--- src/rtl/seq_multiplier_if.sv ---
// ----------------------------------------------------------------------------
// seq_multiplier_if
//   Start/ready handshake and result bus of the sequential multiplier.
//
//   Signals:
//     start   - request to begin a multiply (master -> slave)
//     A, B    - WIDTH-bit unsigned operands   (master -> slave)
//     ready   - slave is idle and will accept start (slave -> master)
//     done    - one-cycle pulse, Product newly valid (slave -> master)
//     Product - 2*WIDTH-bit registered result        (slave -> master)
//
//   Modports:
//     master - the requester that issues operands
//     slave  - the multiplier itself
// ----------------------------------------------------------------------------
`timescale 1ns/1ps

interface seq_multiplier_if #(
  parameter int WIDTH = 8
);
  logic                 start;
  logic [WIDTH-1:0]     A;
  logic [WIDTH-1:0]     B;
  logic                 ready;
  logic                 done;
  logic [2*WIDTH-1:0]   Product;

  modport master (
    output start, A, B,
    input  ready, done, Product
  );

  modport slave (
    input  start, A, B,
    output ready, done, Product
  );
endinterface

--- src/rtl/seq_multiplier.sv ---
// ----------------------------------------------------------------------------
// seq_multiplier
//   Unsigned shift-and-add multiplier. Operands are captured on the edge where
//   start is seen while idle; the product is produced exactly WIDTH iterations
//   later and held on Product until the next completion.
//
//   Ports:
//     clk   - rising-edge clock
//     reset - asynchronous, active-high reset
//     bus   - seq_multiplier_if.slave (start, A, B, ready, done, Product)
//
//   Datapath: accumulator register fed by a 2*WIDTH-bit adder; a 2:1 mux
//   picks either the adder output or the held accumulator on each iteration,
//   steered by the current LSB of the shifting multiplier.
// ----------------------------------------------------------------------------
`timescale 1ns/1ps

module seq_multiplier #(
  parameter int WIDTH = 8
) (
  input  logic              clk,
  input  logic              reset,
  seq_multiplier_if.slave   bus
);

  localparam int PW    = 2 * WIDTH;
  localparam int CNT_W = $clog2(WIDTH) + 1;
  localparam logic [CNT_W-1:0] CNT_LAST = CNT_W'(WIDTH - 1);

  typedef enum logic [1:0] {
    IDLE = 2'd0,
    BUSY = 2'd1,
    DONE = 2'd2
  } state_e;

  state_e           state_q, state_d;
  logic [PW-1:0]    mcand_q, mcand_d;
  logic [WIDTH-1:0] mplr_q,  mplr_d;
  logic [PW-1:0]    acc_q,   acc_d;
  logic [CNT_W-1:0] cnt_q,   cnt_d;
  logic [PW-1:0]    product_q, product_d;

  // Adder: carry-in 0; no carry-out is kept because a WIDTH x WIDTH product
  // always fits in 2*WIDTH bits.
  logic [PW-1:0] sum;
  assign sum = acc_q + mcand_q;

  // 2:1 mux: add when the current multiplier bit is set, otherwise hold.
  logic [PW-1:0] acc_next;
  assign acc_next = mplr_q[0] ? sum : acc_q;

  // NOTE: every signal written here gets a default first so no path leaves it
  // unassigned; that is what keeps this block free of inferred latches.
  always_comb begin
    state_d   = state_q;
    mcand_d   = mcand_q;
    mplr_d    = mplr_q;
    acc_d     = acc_q;
    cnt_d     = cnt_q;
    product_d = product_q;

    unique case (state_q)
      IDLE: begin
        if (bus.start) begin
          mcand_d = {{WIDTH{1'b0}}, bus.A};
          mplr_d  = bus.B;
          acc_d   = '0;
          cnt_d   = '0;
          state_d = BUSY;
        end
      end

      BUSY: begin
        acc_d   = acc_next;
        mcand_d = mcand_q << 1;
        mplr_d  = mplr_q >> 1;
        cnt_d   = cnt_q + CNT_W'(1);
        // The final iteration's sum goes straight to Product, so partial
        // sums never appear on the output.
        if (cnt_q == CNT_LAST) begin
          product_d = acc_next;
          state_d   = DONE;
        end
      end

      DONE: begin
        state_d = IDLE;
      end

      default: begin
        state_d = IDLE;
      end
    endcase
  end

  // NOTE: sequential state uses non-blocking assignments so every register
  // samples the pre-edge values regardless of statement order.
  always_ff @(posedge clk or posedge reset) begin
    if (reset) begin
      state_q   <= IDLE;
      mcand_q   <= '0;
      mplr_q    <= '0;
      acc_q     <= '0;
      cnt_q     <= '0;
      product_q <= '0;
    end else begin
      state_q   <= state_d;
      mcand_q   <= mcand_d;
      mplr_q    <= mplr_d;
      acc_q     <= acc_d;
      cnt_q     <= cnt_d;
      product_q <= product_d;
    end
  end

  // Handshake flags decode straight from the state register, which makes
  // ready and done mutually exclusive by construction.
  assign bus.ready   = (state_q == IDLE);
  assign bus.done    = (state_q == DONE);
  assign bus.Product = product_q;

endmodule

--- src/flat_wrapper.sv ---
// flat-port wrapper written by rule: the top's interface ports become plain ports
module seq_multiplier_flat 
#(
  parameter int WIDTH = 8
)
  (clk, reset, bus_start, bus_A, bus_B, bus_ready, bus_done, bus_Product);
  seq_multiplier_if #(.WIDTH(WIDTH)) bus_i ();
  input  logic clk;
  input  logic reset;
  input wire logic [$bits(bus_i.start)-1:0] bus_start;
  input wire logic [$bits(bus_i.A)-1:0] bus_A;
  input wire logic [$bits(bus_i.B)-1:0] bus_B;
  output wire logic [$bits(bus_i.ready)-1:0] bus_ready;
  output wire logic [$bits(bus_i.done)-1:0] bus_done;
  output wire logic [$bits(bus_i.Product)-1:0] bus_Product;
  assign bus_i.start = bus_start;
  assign bus_i.A = bus_A;
  assign bus_i.B = bus_B;
  assign bus_ready = bus_i.ready;
  assign bus_done = bus_i.done;
  assign bus_Product = bus_i.Product;
  seq_multiplier #(.WIDTH(WIDTH)) u_core (.clk(clk), .reset(reset), .bus(bus_i));
endmodule
--- config.mk ---
export PLATFORM = asap7
export DESIGN_NAME = seq_multiplier_flat
export DESIGN_NICKNAME = d
export VERILOG_FILES = /design/src/rtl/seq_multiplier_if.sv /design/src/rtl/seq_multiplier.sv /design/src/flat_wrapper.sv
export SDC_FILE = /design/constraint.sdc
export NUM_CORES = 1
export LEC_CHECK = 0
export BUFFER_PORTS_ARGS = -buffer_cell BUFx4_ASAP7_75t_R
export CAP_MARGIN = 40
export CORE_ASPECT_RATIO = 1.4
export CORE_MARGIN = 1.5
export CORE_UTILIZATION = 32
export CORNER = WC
export CTS_CLUSTER_DIAMETER = 15
export CTS_CLUSTER_SIZE = 24
export DETAILED_ROUTE_END_ITERATION = 10
export PLACE_DENSITY = 0.48
export SETUP_SLACK_MARGIN = 20.0
export SLEW_MARGIN = 20
export SYNTH_ARGS = -nofsm -noshare
export SYNTH_HDL_FRONTEND = slang
export SYNTH_SLANG_ARGS = --single-unit
export TNS_END_PERCENT = 50
--- constraint.sdc ---
# times in ps, capacitances in fF
create_clock -name clk -period 720 [get_ports clk]
set_input_delay 144 -clock clk [delete_from_list [all_inputs] [get_ports clk]]
set_output_delay 144 -clock clk [all_outputs]
set_load 10 [all_outputs]
==> results.json, run 1 <==
{
  "crit_fanout": 6,
  "ys.flop_type": "DFFASRHQNx1",
  "ir_drop_mv": 1.98,
  "cap_violations": 0,
  "synth_cell_type_count": 41,
  "ff2ff_setup_slack_ps": 118,
  "drive_gt1_share_pct": 37.8,
  "cp_cell_sequence": "NOR2x1 > FAx1 > MAJx2 > OA221x2 > AO211x2 > OA211x2 > XOR2x2 > AND2x2 > XNOR2x1 > AO21x1",
  "finalCritPeriodShare_pct": 83.5,
  "drtPass1Iterations": 3,
  "slew_violations": 0,
  "grt.busiest_layer": "M3",
  "status": "finished, final reports clean",
  "grt_pass1_wl_mm": 1.97,
  "placementRows": 60,
  "vias_per_cell": 6.35,
  "ctsHoldBuffers": 0,
  "ant_nets": 0,
  "grt_pass1_vias": 3849,
  "finalCriticalPeriod_ps": 602,
  "die_h_um": 19.4,
  "setup_violations": 0,
  "post_cts_resized": 0,
  "core_area_um2": 189,
  "synth_top_area_share_pct": 38.4,
  "ys_warn_count": 1,
  "dp_hpwl_um": 899,
  "cp_top_family": "compound AO/OA/AOI/OAI gates",
  "cts_setup_buffers": 0,
  "port_buffers": 36,
  "max-clock-path-buffers": 2,
  "gp_congestion": 0.519,
  "p_per_area_nw_per_um2": 9390,
  "synth_area_leaders": "DFFASRHQNx1 (38%), XOR2x2 (5.0%), XNOR2x2 (4.7%)",
  "fmax_ghz": 1.66,
  "slowest_stage": "DFFASRHQNx1",
  "tns_ps": 0,
  "initial_core_util_pct": 32.4,
  "use_m3_pct": 12.4,
  "rsz0062_at_grt": "false",
  "hold_class": "reg2reg",
  "cpPeakStageDelay_ps": 130,
  "synth_area_per_cell_um2": 0.144,
  "synth_top_area_cell": "DFFASRHQNx1",
  "stdcell_count": 625,
  "cp-end-kind": "flop",
  "h-tree-depth": 3,
  "grt_max_degree": 53,
  "vias": 3970,
  "grt.overflow.total": 0,
  "path_buf_inv": 0,
  "wl_mm": 1.23,
  "die_w_um": 14.7,
  "grt_use_m2_pct": 10.8,
  "ys_seq_area_share_pct": 38.4,
  "cts_tree": "built",
  "gr-usage-all-layers_pct": 5.50,
  "finish.net_count": 521,
  "die-area_um2": 284,
  "drt_iter0_markers": 91,
  "numCtsBuffers": 9,
  "placed_cell_area_um2": 68.7,
  "netlist_area_um2": 61.2,
  "power_uw": 660,
  "crit_arrival_ps": 666,
  "diodes": 0,
  "synth_seq_cells": 62,
  "finalInstanceArea_um2": 70.3,
  "worstMarginPinSlew_ps": 229,
  "path_clk_slew_ps": 33,
  "root_buffer": "BUFx4",
  "required_ps": 784,
  "clk_latency_ps": 92,
  "synth_commonest_cells": "DFFASRHQNx1 (62), INVx1 (35), AO21x1 (32), NAND2x1 (31), BUFx2 (29)",
  "syn-instance-count": 424,
  "synth_most_common_cell": "DFFASRHQNx1",
  "area_growth_pct": 14.9,
  "drc": 0,
  "p_leak_nw": 654,
  "start_kind": "flop",
  "fin_skew_ps": 5.79,
  "wl_per_cell_um": 1.96,
  "clock-sinks": 62,
  "crit_type": "reg2reg",
  "grtUsagem4_pct": 1.74,
  "io_pins": 37,
  "hold_viol": 0,
  "relSlewSlack_pct": 28.3,
  "async_flop_share_pct": 100,
  "place_inst": 610
}
-- registers in the layout (all words and copies together) (netlist names) --
name                cells
u_core.mplr_q           8
u_core.state_q          2
u_core.cnt_q            4
u_core.mcand_q         16
u_core.acc_q           16
u_core.bus.Product     16
-- report_power, final --
group          internal (mW)  switching [mW]
registers              0.131          0.0567
logic                  0.213           0.200
clock network         0.0299          0.0298
total                  0.374           0.286
-- cell usage in the layout, fill, tap and decap left out, types with 3 or more instances in the layout --
cell / synthesis / layout
BUFx4: 0 / 45
XNOR2x2: 18 / 18
INVx1: 35 / 34
OR3x1: 6 / 6
OR4x1: 5 / 5
AOI21x1: 17 / 17
DFFASRHQNx1: 62 / 62
OAI22x1: 13 / 13
OR2x2: 11 / 11
XNOR2x1: 4 / 4
OAI21x1: 20 / 20
MAJx2: 8 / 8
OA22x2: 5 / 5
AND2x2: 27 / 27
BUFx2: 29 / 6
OA211x2: 18 / 18
OA21x2: 19 / 19
XOR2x2: 19 / 19
NAND2x1: 31 / 31
AO21x2: 3 / 3
TIEHIx1: 1 / 62
AO21x1: 32 / 32
NOR2x1: 4 / 4
AND3x1: 8 / 8
AO22x1: 3 / 3
NAND3x1: 3 / 3
-- worst paths after layout --
kind | from | to | cells after the start
max reg2reg | u_core.mcand_q[0]$_DFFE_PP0P_ | u_core.bus.Product[14]$_DFFE_PP0P_ | 10
max in group asynchronous | reset | u_core.acc_q[11]$_DFFE_PP0P_ | 3
min reg2reg | u_core.acc_q[15]$_DFFE_PP0P_ | u_core.acc_q[15]$_DFFE_PP0P_ | 1
max | u_core.mcand_q[0]$_DFFE_PP0P_ | u_core.bus.Product[14]$_DFFE_PP0P_ | 10
min in group asynchronous | reset | u_core.cnt_q[2]$_DFFE_PP0P_ | 2
min | u_core.acc_q[15]$_DFFE_PP0P_ | u_core.acc_q[15]$_DFFE_PP0P_ | 1
-- layer usage --
metal	part of all wire [%]	vias up	routed length (um)
M7	0	-	0
M6	0	0	0
M5	2.6	0	32
M4	5.5	29	67
M3	56	131	683
M2	36	2294	444
M1	-	1516	-
-- worst register-to-register path: stages, from the launching register on --
cell and delay (ps):
DFFASRHQNx1 130, NOR2x1 35, FAx1 44, MAJx2 56, OA221x2 60, AO211x2 42, OA211x2 50, XOR2x2 51
AND2x2 38, XNOR2x1 35, AO21x1 34
-- area by class of cell --
class	count	area, um^2
fillers	911	119
tie cells	62	2.71
clock buffers	13	1.47
flip-flops and latches	62	23.5
repair buffers	41	4.08
well taps	120	3.50
clock inverters	2	0.175
multi-input cells	289	33.2
inverters	36	1.62
-- metrics by stage --
stage	util, %	hold WS, ps	setup WS [ps]
after floorplan	-	79.1	142
after global placement	36.3	81.4	124
after CTS	37.2	82.9	118
final	37.2	81.7	118
after detailed placement	36.3	83.1	119
after global routing	37.2	85.0	101
-- cells by family after synthesis --
kind of cell / share of synthesized area (%)
fa+ha+maj: 2.05
xor+xnor: 11.4
other cells: 0.0715
buf+inv: 7.20
flops: 38.4
simple gates: 14.8
compound gates: 26.0
Power figures use the tool's default switching activity.
==> run 2, diff against run 1 <==
- ABC_AREA: unset -> 1
- PLACE_DENSITY: 0.48 -> 0.5
- clock period: 720 -> 540 ps (I/O delays scaled with it)
==> run 2 against run 1 <==
  * Total power grew 42%
  * Clock power grew 41%
  * Utilization grew 0.24 points
  * Hold slack lost 23 ps
  * Die area grew 7.5%
  * Fmax grew 23%
  * Non-clock buffer count grew 9
  * Synthesized cell count grew 20%
  * Combinational power grew 50%
==> results.json, run 2 <==
{
  "tns_ps": 0,
  "hold_class": "in2reg",
  "ys.flop_type": "DFFASRHQNx1",
  "gp_congestion": 0.532,
  "die_h_um": 20.1,
  "hold_viol": 0,
  "finish.net_count": 610,
  "rsz0062_at_grt": "false",
  "finalCritPeriodShare_pct": 90.4,
  "slew_violations": 0,
  "crit_fanout": 4,
  "finalCriticalPeriod_ps": 488,
  "io_pins": 37,
  "synth_top_area_share_pct": 35.2,
  "area_growth_pct": 14.0,
  "grt_pass1_wl_mm": 2.26,
  "finalInstanceArea_um2": 76.2,
  "cap_violations": 0,
  "netlist_area_um2": 66.8,
  "clock-sinks": 62,
  "slowest_stage": "DFFASRHQNx1",
  "path_clk_slew_ps": 31,
  "worstMarginPinSlew_ps": 212,
  "status": "finished, final reports clean",
  "p_per_area_nw_per_um2": 12300,
  "crit_arrival_ps": 545,
  "synth_commonest_cells": "INVx1 (76), DFFASRHQNx1 (62), NOR2x1 (61), AO21x1 (41), NAND2x1 (41)",
  "synth_top_area_cell": "DFFASRHQNx1",
  "synth_area_per_cell_um2": 0.132,
  "synth_area_leaders": "DFFASRHQNx1 (35%), NOR2x1 (8.0%), AOI21x1 (6.5%)",
  "fillCellCount": 1035,
  "diodes": 0,
  "cp_cell_sequence": "INVx1 > FAx1 > INVx1 > NAND3x1 > AOI21x1 > NAND2x1 > AOI21x1 > NOR2x1 > AOI21x1 > OAI21x1",
  "crit_top_cell": "AOI21x1",
  "fmax_ghz": 2.05,
  "gr-usage-all-layers_pct": 5.88,
  "ant_nets": 0,
  "max-clock-path-buffers": 2,
  "hold_depth": 3,
  "h-tree-depth": 3,
  "cts_setup_buffers": 0,
  "grt_max_degree": 41,
  "grt_pass1_vias": 4385,
  "drt_iter0_markers": 71,
  "vias_per_cell": 6.16,
  "final_util_pct": 37.4,
  "stdcell_count": 718,
  "syn-instance-count": 508,
  "vias": 4424,
  "fin_skew_ps": 6.17,
  "final_common_cell": "INVx1",
  "async_flop_share_pct": 100,
  "drc": 0,
  "placementRows": 62,
  "multi_input_area_um2": 36.1,
  "wl_mm": 1.42,
  "synth_most_common_cell": "INVx1",
  "r2r_cells": 10,
  "die-area_um2": 306,
  "relSlewSlack_pct": 33.6,
  "required_ps": 597,
  "layout_common_cells": "INVx1 (74), DFFASRHQNx1 (62), TIEHIx1 (62)",
  "setup_violations": 0,
  "drtPass1Iterations": 4,
  "place_inst": 703,
  "ctsHoldBuffers": 0,
  "post_cts_resized": 0,
  "crit_type": "reg2reg",
  "seq_area_um2": 23.5,
  "ys_warn_count": 1,
  "die_w_um": 15.2,
  "p_leak_nw": 700,
  "cts_tree": "built",
  "whs_ps": 58.3,
  "numCtsBuffers": 9,
  "place_ws_ps": 55.9,
  "power_uw": 937,
  "ir_drop_mv": 3.51,
  "drive_gt1_share_pct": 23.7,
  "core_area_um2": 203,
  "start_kind": "flop",
  "cpPeakStageDelay_ps": 108,
  "port_buffers": 36,
  "synth_seq_cells": 62,
  "placed_cell_area_um2": 74.4,
  "root_buffer": "BUFx4",
  "wl_per_cell_um": 1.98,
  "dp_hpwl_mm": 1.13,
  "clk_latency_ps": 92,
  "worst_slack_ps": 52.0,
  "initial_core_util_pct": 32.8,
  "grt.overflow.total": 0,
  "cp-end-kind": "flop",
  "synth_cell_type_count": 33,
  "ys_seq_area_share_pct": 35.2
}
run 2: changes by cell type in the layout (fill, tap and decap cells not counted), moves of 8 or more:
cell	previous run	this run
NOR2x1	4	61
AO32x1	1	12
OAI21x1	20	34
AO21x1	32	40
AND2x2	27	6
OA211x2	18	1
NAND2x1	31	41
INVx1	34	74
XNOR2x2	18	10
AOI21x1	17	37
run 2: critical path, delay by kind of cell, from the launching register on:
family	cells	cell delay (ps)
buffers and inverters	2	84
AOI/OAI and AO/OA	4	108
adders and majority gates	1	54
and+or+nand+nor	3	101
DFF	1	107
run 2: cell families (layout without fill, tap and decap cells):
| kind of cell | count (synthesis) | in the layout | synth area share (%) |
|---|---|---|---|
| other | 1 | 62 | 0.0655 |
| AO/OA/AOI/OAI | 155 | 155 | 25.6 |
| AND/OR/NAND/NOR | 134 | 134 | 19.4 |
| adder cells (fa/ha/maj) | 3 | 3 | 0.698 |
| flip-flops | 62 | 62 | 35.2 |
| XOR/XNOR | 34 | 34 | 8.32 |
| buffers and inverters | 119 | 144 | 10.7 |
run 2: final timing paths:
kind	endpoint	startpoint	slack (ps)
setup / recovery	u_core.acc_q[14]$_DFFE_PP0P_	u_core.mcand_q[1]$_DFFE_PP0P_	52
hold / removal	u_core.mplr_q[3]$_DFFE_PP0P_	bus_B[3]	58
setup reg to reg	u_core.acc_q[14]$_DFFE_PP0P_	u_core.mcand_q[1]$_DFFE_PP0P_	52
hold reg to reg	u_core.mplr_q[3]$_DFFE_PP0P_	u_core.mplr_q[3]$_DFFE_PP0P_	84
max in group asynchronous	u_core.mcand_q[6]$_DFFE_PP0P_	reset	314
min in group asynchronous	u_core.bus.Product[15]$_DFFE_PP0P_	reset	66
run 2: layout make-up:
type                    count  area share (%)
well taps                 124            4.75
inverters                  79            4.65
flip-flops and latches     62            30.9
repair buffers             50            6.41
clock buffers              13            2.16
multi-input cells         326            47.4
tie cells                  62            3.56
clock inverters             2           0.211
run 2: layer usage:
| layer | global-route usage, % | routed length [um] |
|---|---|---|
| M2 | 12.2 | 536 |
| M3 | 13.1 | 775 |
| M4 | 1.57 | 75 |
| M5 | 1.50 | 32 |
| M6 | 0 | 0 |
| M7 | 0 | 0 |
run 2: report_power, final:
part / total, mW / internal (mW) / switching [mW]
registers: 0.235 / 0.173 / 0.0615
clock network: 0.0844 / 0.0453 / 0.0391
logic: 0.618 / 0.258 / 0.359
total: 0.937 / 0.477 / 0.460
==> run 3, diff against run 2 <==
- CELL_PAD_IN_SITES_DETAIL_PLACEMENT: unset -> 1
- CELL_PAD_IN_SITES_GLOBAL_PLACEMENT: unset -> 1
- PLACE_DENSITY: 0.5 -> 0.59
==> run 3 against run 2 <==
  * Sequential cell count is the same
  * Critical endpoint is now bus_done
  * Critical path type is now reg2out
  * Register-to-register slack improved by 6 ps
  * Highest routed layer unchanged
  * Setup slack better by 3.8 ps
  * Sequential power is essentially flat
  * Total power hardly changed
  * Global-route usage is 0.23 points higher
  * Design area fell by 0.31%
  * Combinational power hardly changed
  * Clock skew up 0.35 ps
  * Hold slack worse by 0.18 ps
  * First-iteration DRC count is 7.0% lower
  * Largest power group unchanged
==> results.json, run 3 (same netlist as run 2, synthesis figures left out) <==
{
  "r2r_cells": 10,
  "h-tree-depth": 3,
  "tns_ps": 0,
  "drc": 0,
  "clock-sinks": 62,
  "dp_hpwl_mm": 1.19,
  "p_leak_nw": 695,
  "drive_gt1_share_pct": 23.4,
  "max-clock-path-buffers": 2,
  "required_ps": 432,
  "cp_cell_sequence": "INVx1 > NOR2x1 > BUFx4",
  "gp_congestion": 0.512,
  "final_common_cell": "INVx1",
  "cts_setup_buffers": 0,
  "stdcell_count": 715,
  "whs_endpoint": "u_core.mplr_q[3]$_DFFE_PP0P_",
  "core_area_um2": 203,
  "grt.overflow.total": 0,
  "numCtsBuffers": 9,
  "worstMarginPinSlew_ps": 172,
  "path_clk_slew_ps": 30,
  "die_h_um": 20.1,
  "fmax_ghz": 2.07,
  "fin_skew_ps": 6.52,
  "crit_type": "reg2out",
  "slowest_stage": "DFFASRHQNx1",
  "port_buffers": 36,
  "grt_pass1_vias": 4434,
  "hold_viol": 0,
  "area_growth_pct": 13.7,
  "start_kind": "flop",
  "root_buffer": "BUFx4",
  "cp_top_family": "buffers and inverters",
  "status": "finished, final reports clean",
  "crit_fanout": 10,
  "grt_max_degree": 35,
  "ir_drop_mv": 3.10,
  "die-area_um2": 306,
  "cap_violations": 0,
  "post_cts_resized": 0,
  "power_uw": 937,
  "cts_tree": "built",
  "r2r_start": "u_core.mcand_q[1]$_DFFE_PP0P_",
  "placementRows": 62,
  "finalCriticalPeriod_ps": 484,
  "hold_depth": 3,
  "ff2ff_setup_slack_ps": 58,
  "vias_per_cell": 6.15,
  "p_per_area_nw_per_um2": 12300,
  "cp-end-kind": "output port",
  "relSlewSlack_pct": 46.1,
  "ctsHoldBuffers": 0,
  "ant_nets": 0,
  "hold_start": "bus_B[3]",
  "place_ws_ps": 60.8,
  "drt_iter0_markers": 66,
  "wl_mm": 1.47,
  "crit_start": "u_core.state_q[0]$_DFFE_PP0P_",
  "hold_class": "in2reg",
  "layout_common_cells": "INVx1 (74), DFFASRHQNx1 (62), TIEHIx1 (62)",
  "setup_violations": 0,
  "place_inst": 701,
  "gr-usage-all-layers_pct": 6.11,
  "worst_slack_ps": 55.8,
  "crit_arrival_ps": 376,
  "finalCritPeriodShare_pct": 89.7,
  "io_pins": 37,
  "r2r_end": "u_core.acc_q[12]$_DFFE_PP0P_",
  "slew_violations": 0,
  "rsz0062_at_grt": "false",
  "wl_per_cell_um": 2.05,
  "grt_pass1_wl_mm": 2.34,
  "diodes": 0,
  "initial_core_util_pct": 32.8,
  "vias": 4396,
  "path_buf_inv": 2,
  "die_w_um": 15.2,
  "clk_latency_ps": 91,
  "drtPass1Iterations": 3,
  "finish.net_count": 608,
  "cpPeakStageDelay_ps": 121
}
-- run 3: how the worst max path moves through the flow --
stage                                         to  cells past startpoint  slack, ps
global placement    u_core.acc_q[12]$_DFFE_PP0P_                     10         67
global route                            bus_done                      3         37
floorplan            u_core.acc_q[4]$_DFFE_PP0P_                      9         58
detailed placement  u_core.acc_q[14]$_DFFE_PP0P_                     10         61
finish                                  bus_done                      3         56
CTS                                     bus_done                      3         50
-- run 3: layout make-up --
type / instances / area (um^2)
multi-input combinational: 326 / 36.1
sequential: 62 / 23.5
tie: 62 / 2.71
inverter: 79 / 3.54
clock buffer: 14 / 1.72
tap: 124 / 3.62
fill: 1241 / 127
timing repair buffer: 48 / 4.74
-- run 3: stage by stage --
| step | area (um^2) | utilization [%] | hold WS, ps |
|---|---|---|---|
| 2_1_floorplan | 69.5 | - | 79.4 |
| 3_3_place_gp | 74.2 | 36.5 | 84.1 |
| 3_5_place_dp | 74.2 | 36.5 | 83.2 |
| 4_1_cts | 75.9 | 37.3 | 55.0 |
| 5_1_grt | 75.9 | 37.3 | 51.6 |
| 6_report | 75.9 | 37.3 | 58.2 |
-- run 3: worst register-to-register path, delay by kind of cell (launching register included) --
kind                       cells  stage delay [ps]
adders and majority gates      1               54
and+or+nand+nor                5              161
AOI/OAI and AO/OA              2               48
buffers and inverters          2               83
DFF                            1              105
-- run 3: routing by layer --
layer | vias to the layer above | global-route usage (%) | wire length, um
M5 | 0 | 1.61 | 36
M1 | 1697 | - | -
M3 | 126 | 13.7 | 817
M7 | - | 0 | 0
M6 | 0 | 0 | 0
M4 | 34 | 1.62 | 72
M2 | 2539 | 12.5 | 542
-- run 3: power breakdown --
group / leakage (nW) / internal [mW] / switching (mW) / total, mW
sequential: 141 / 0.173 / 0.0620 / 0.235
clock: 29.9 / 0.0453 / 0.0364 / 0.0818
combinational: 524 / 0.257 / 0.362 / 0.620
total: 695 / 0.476 / 0.460 / 0.937
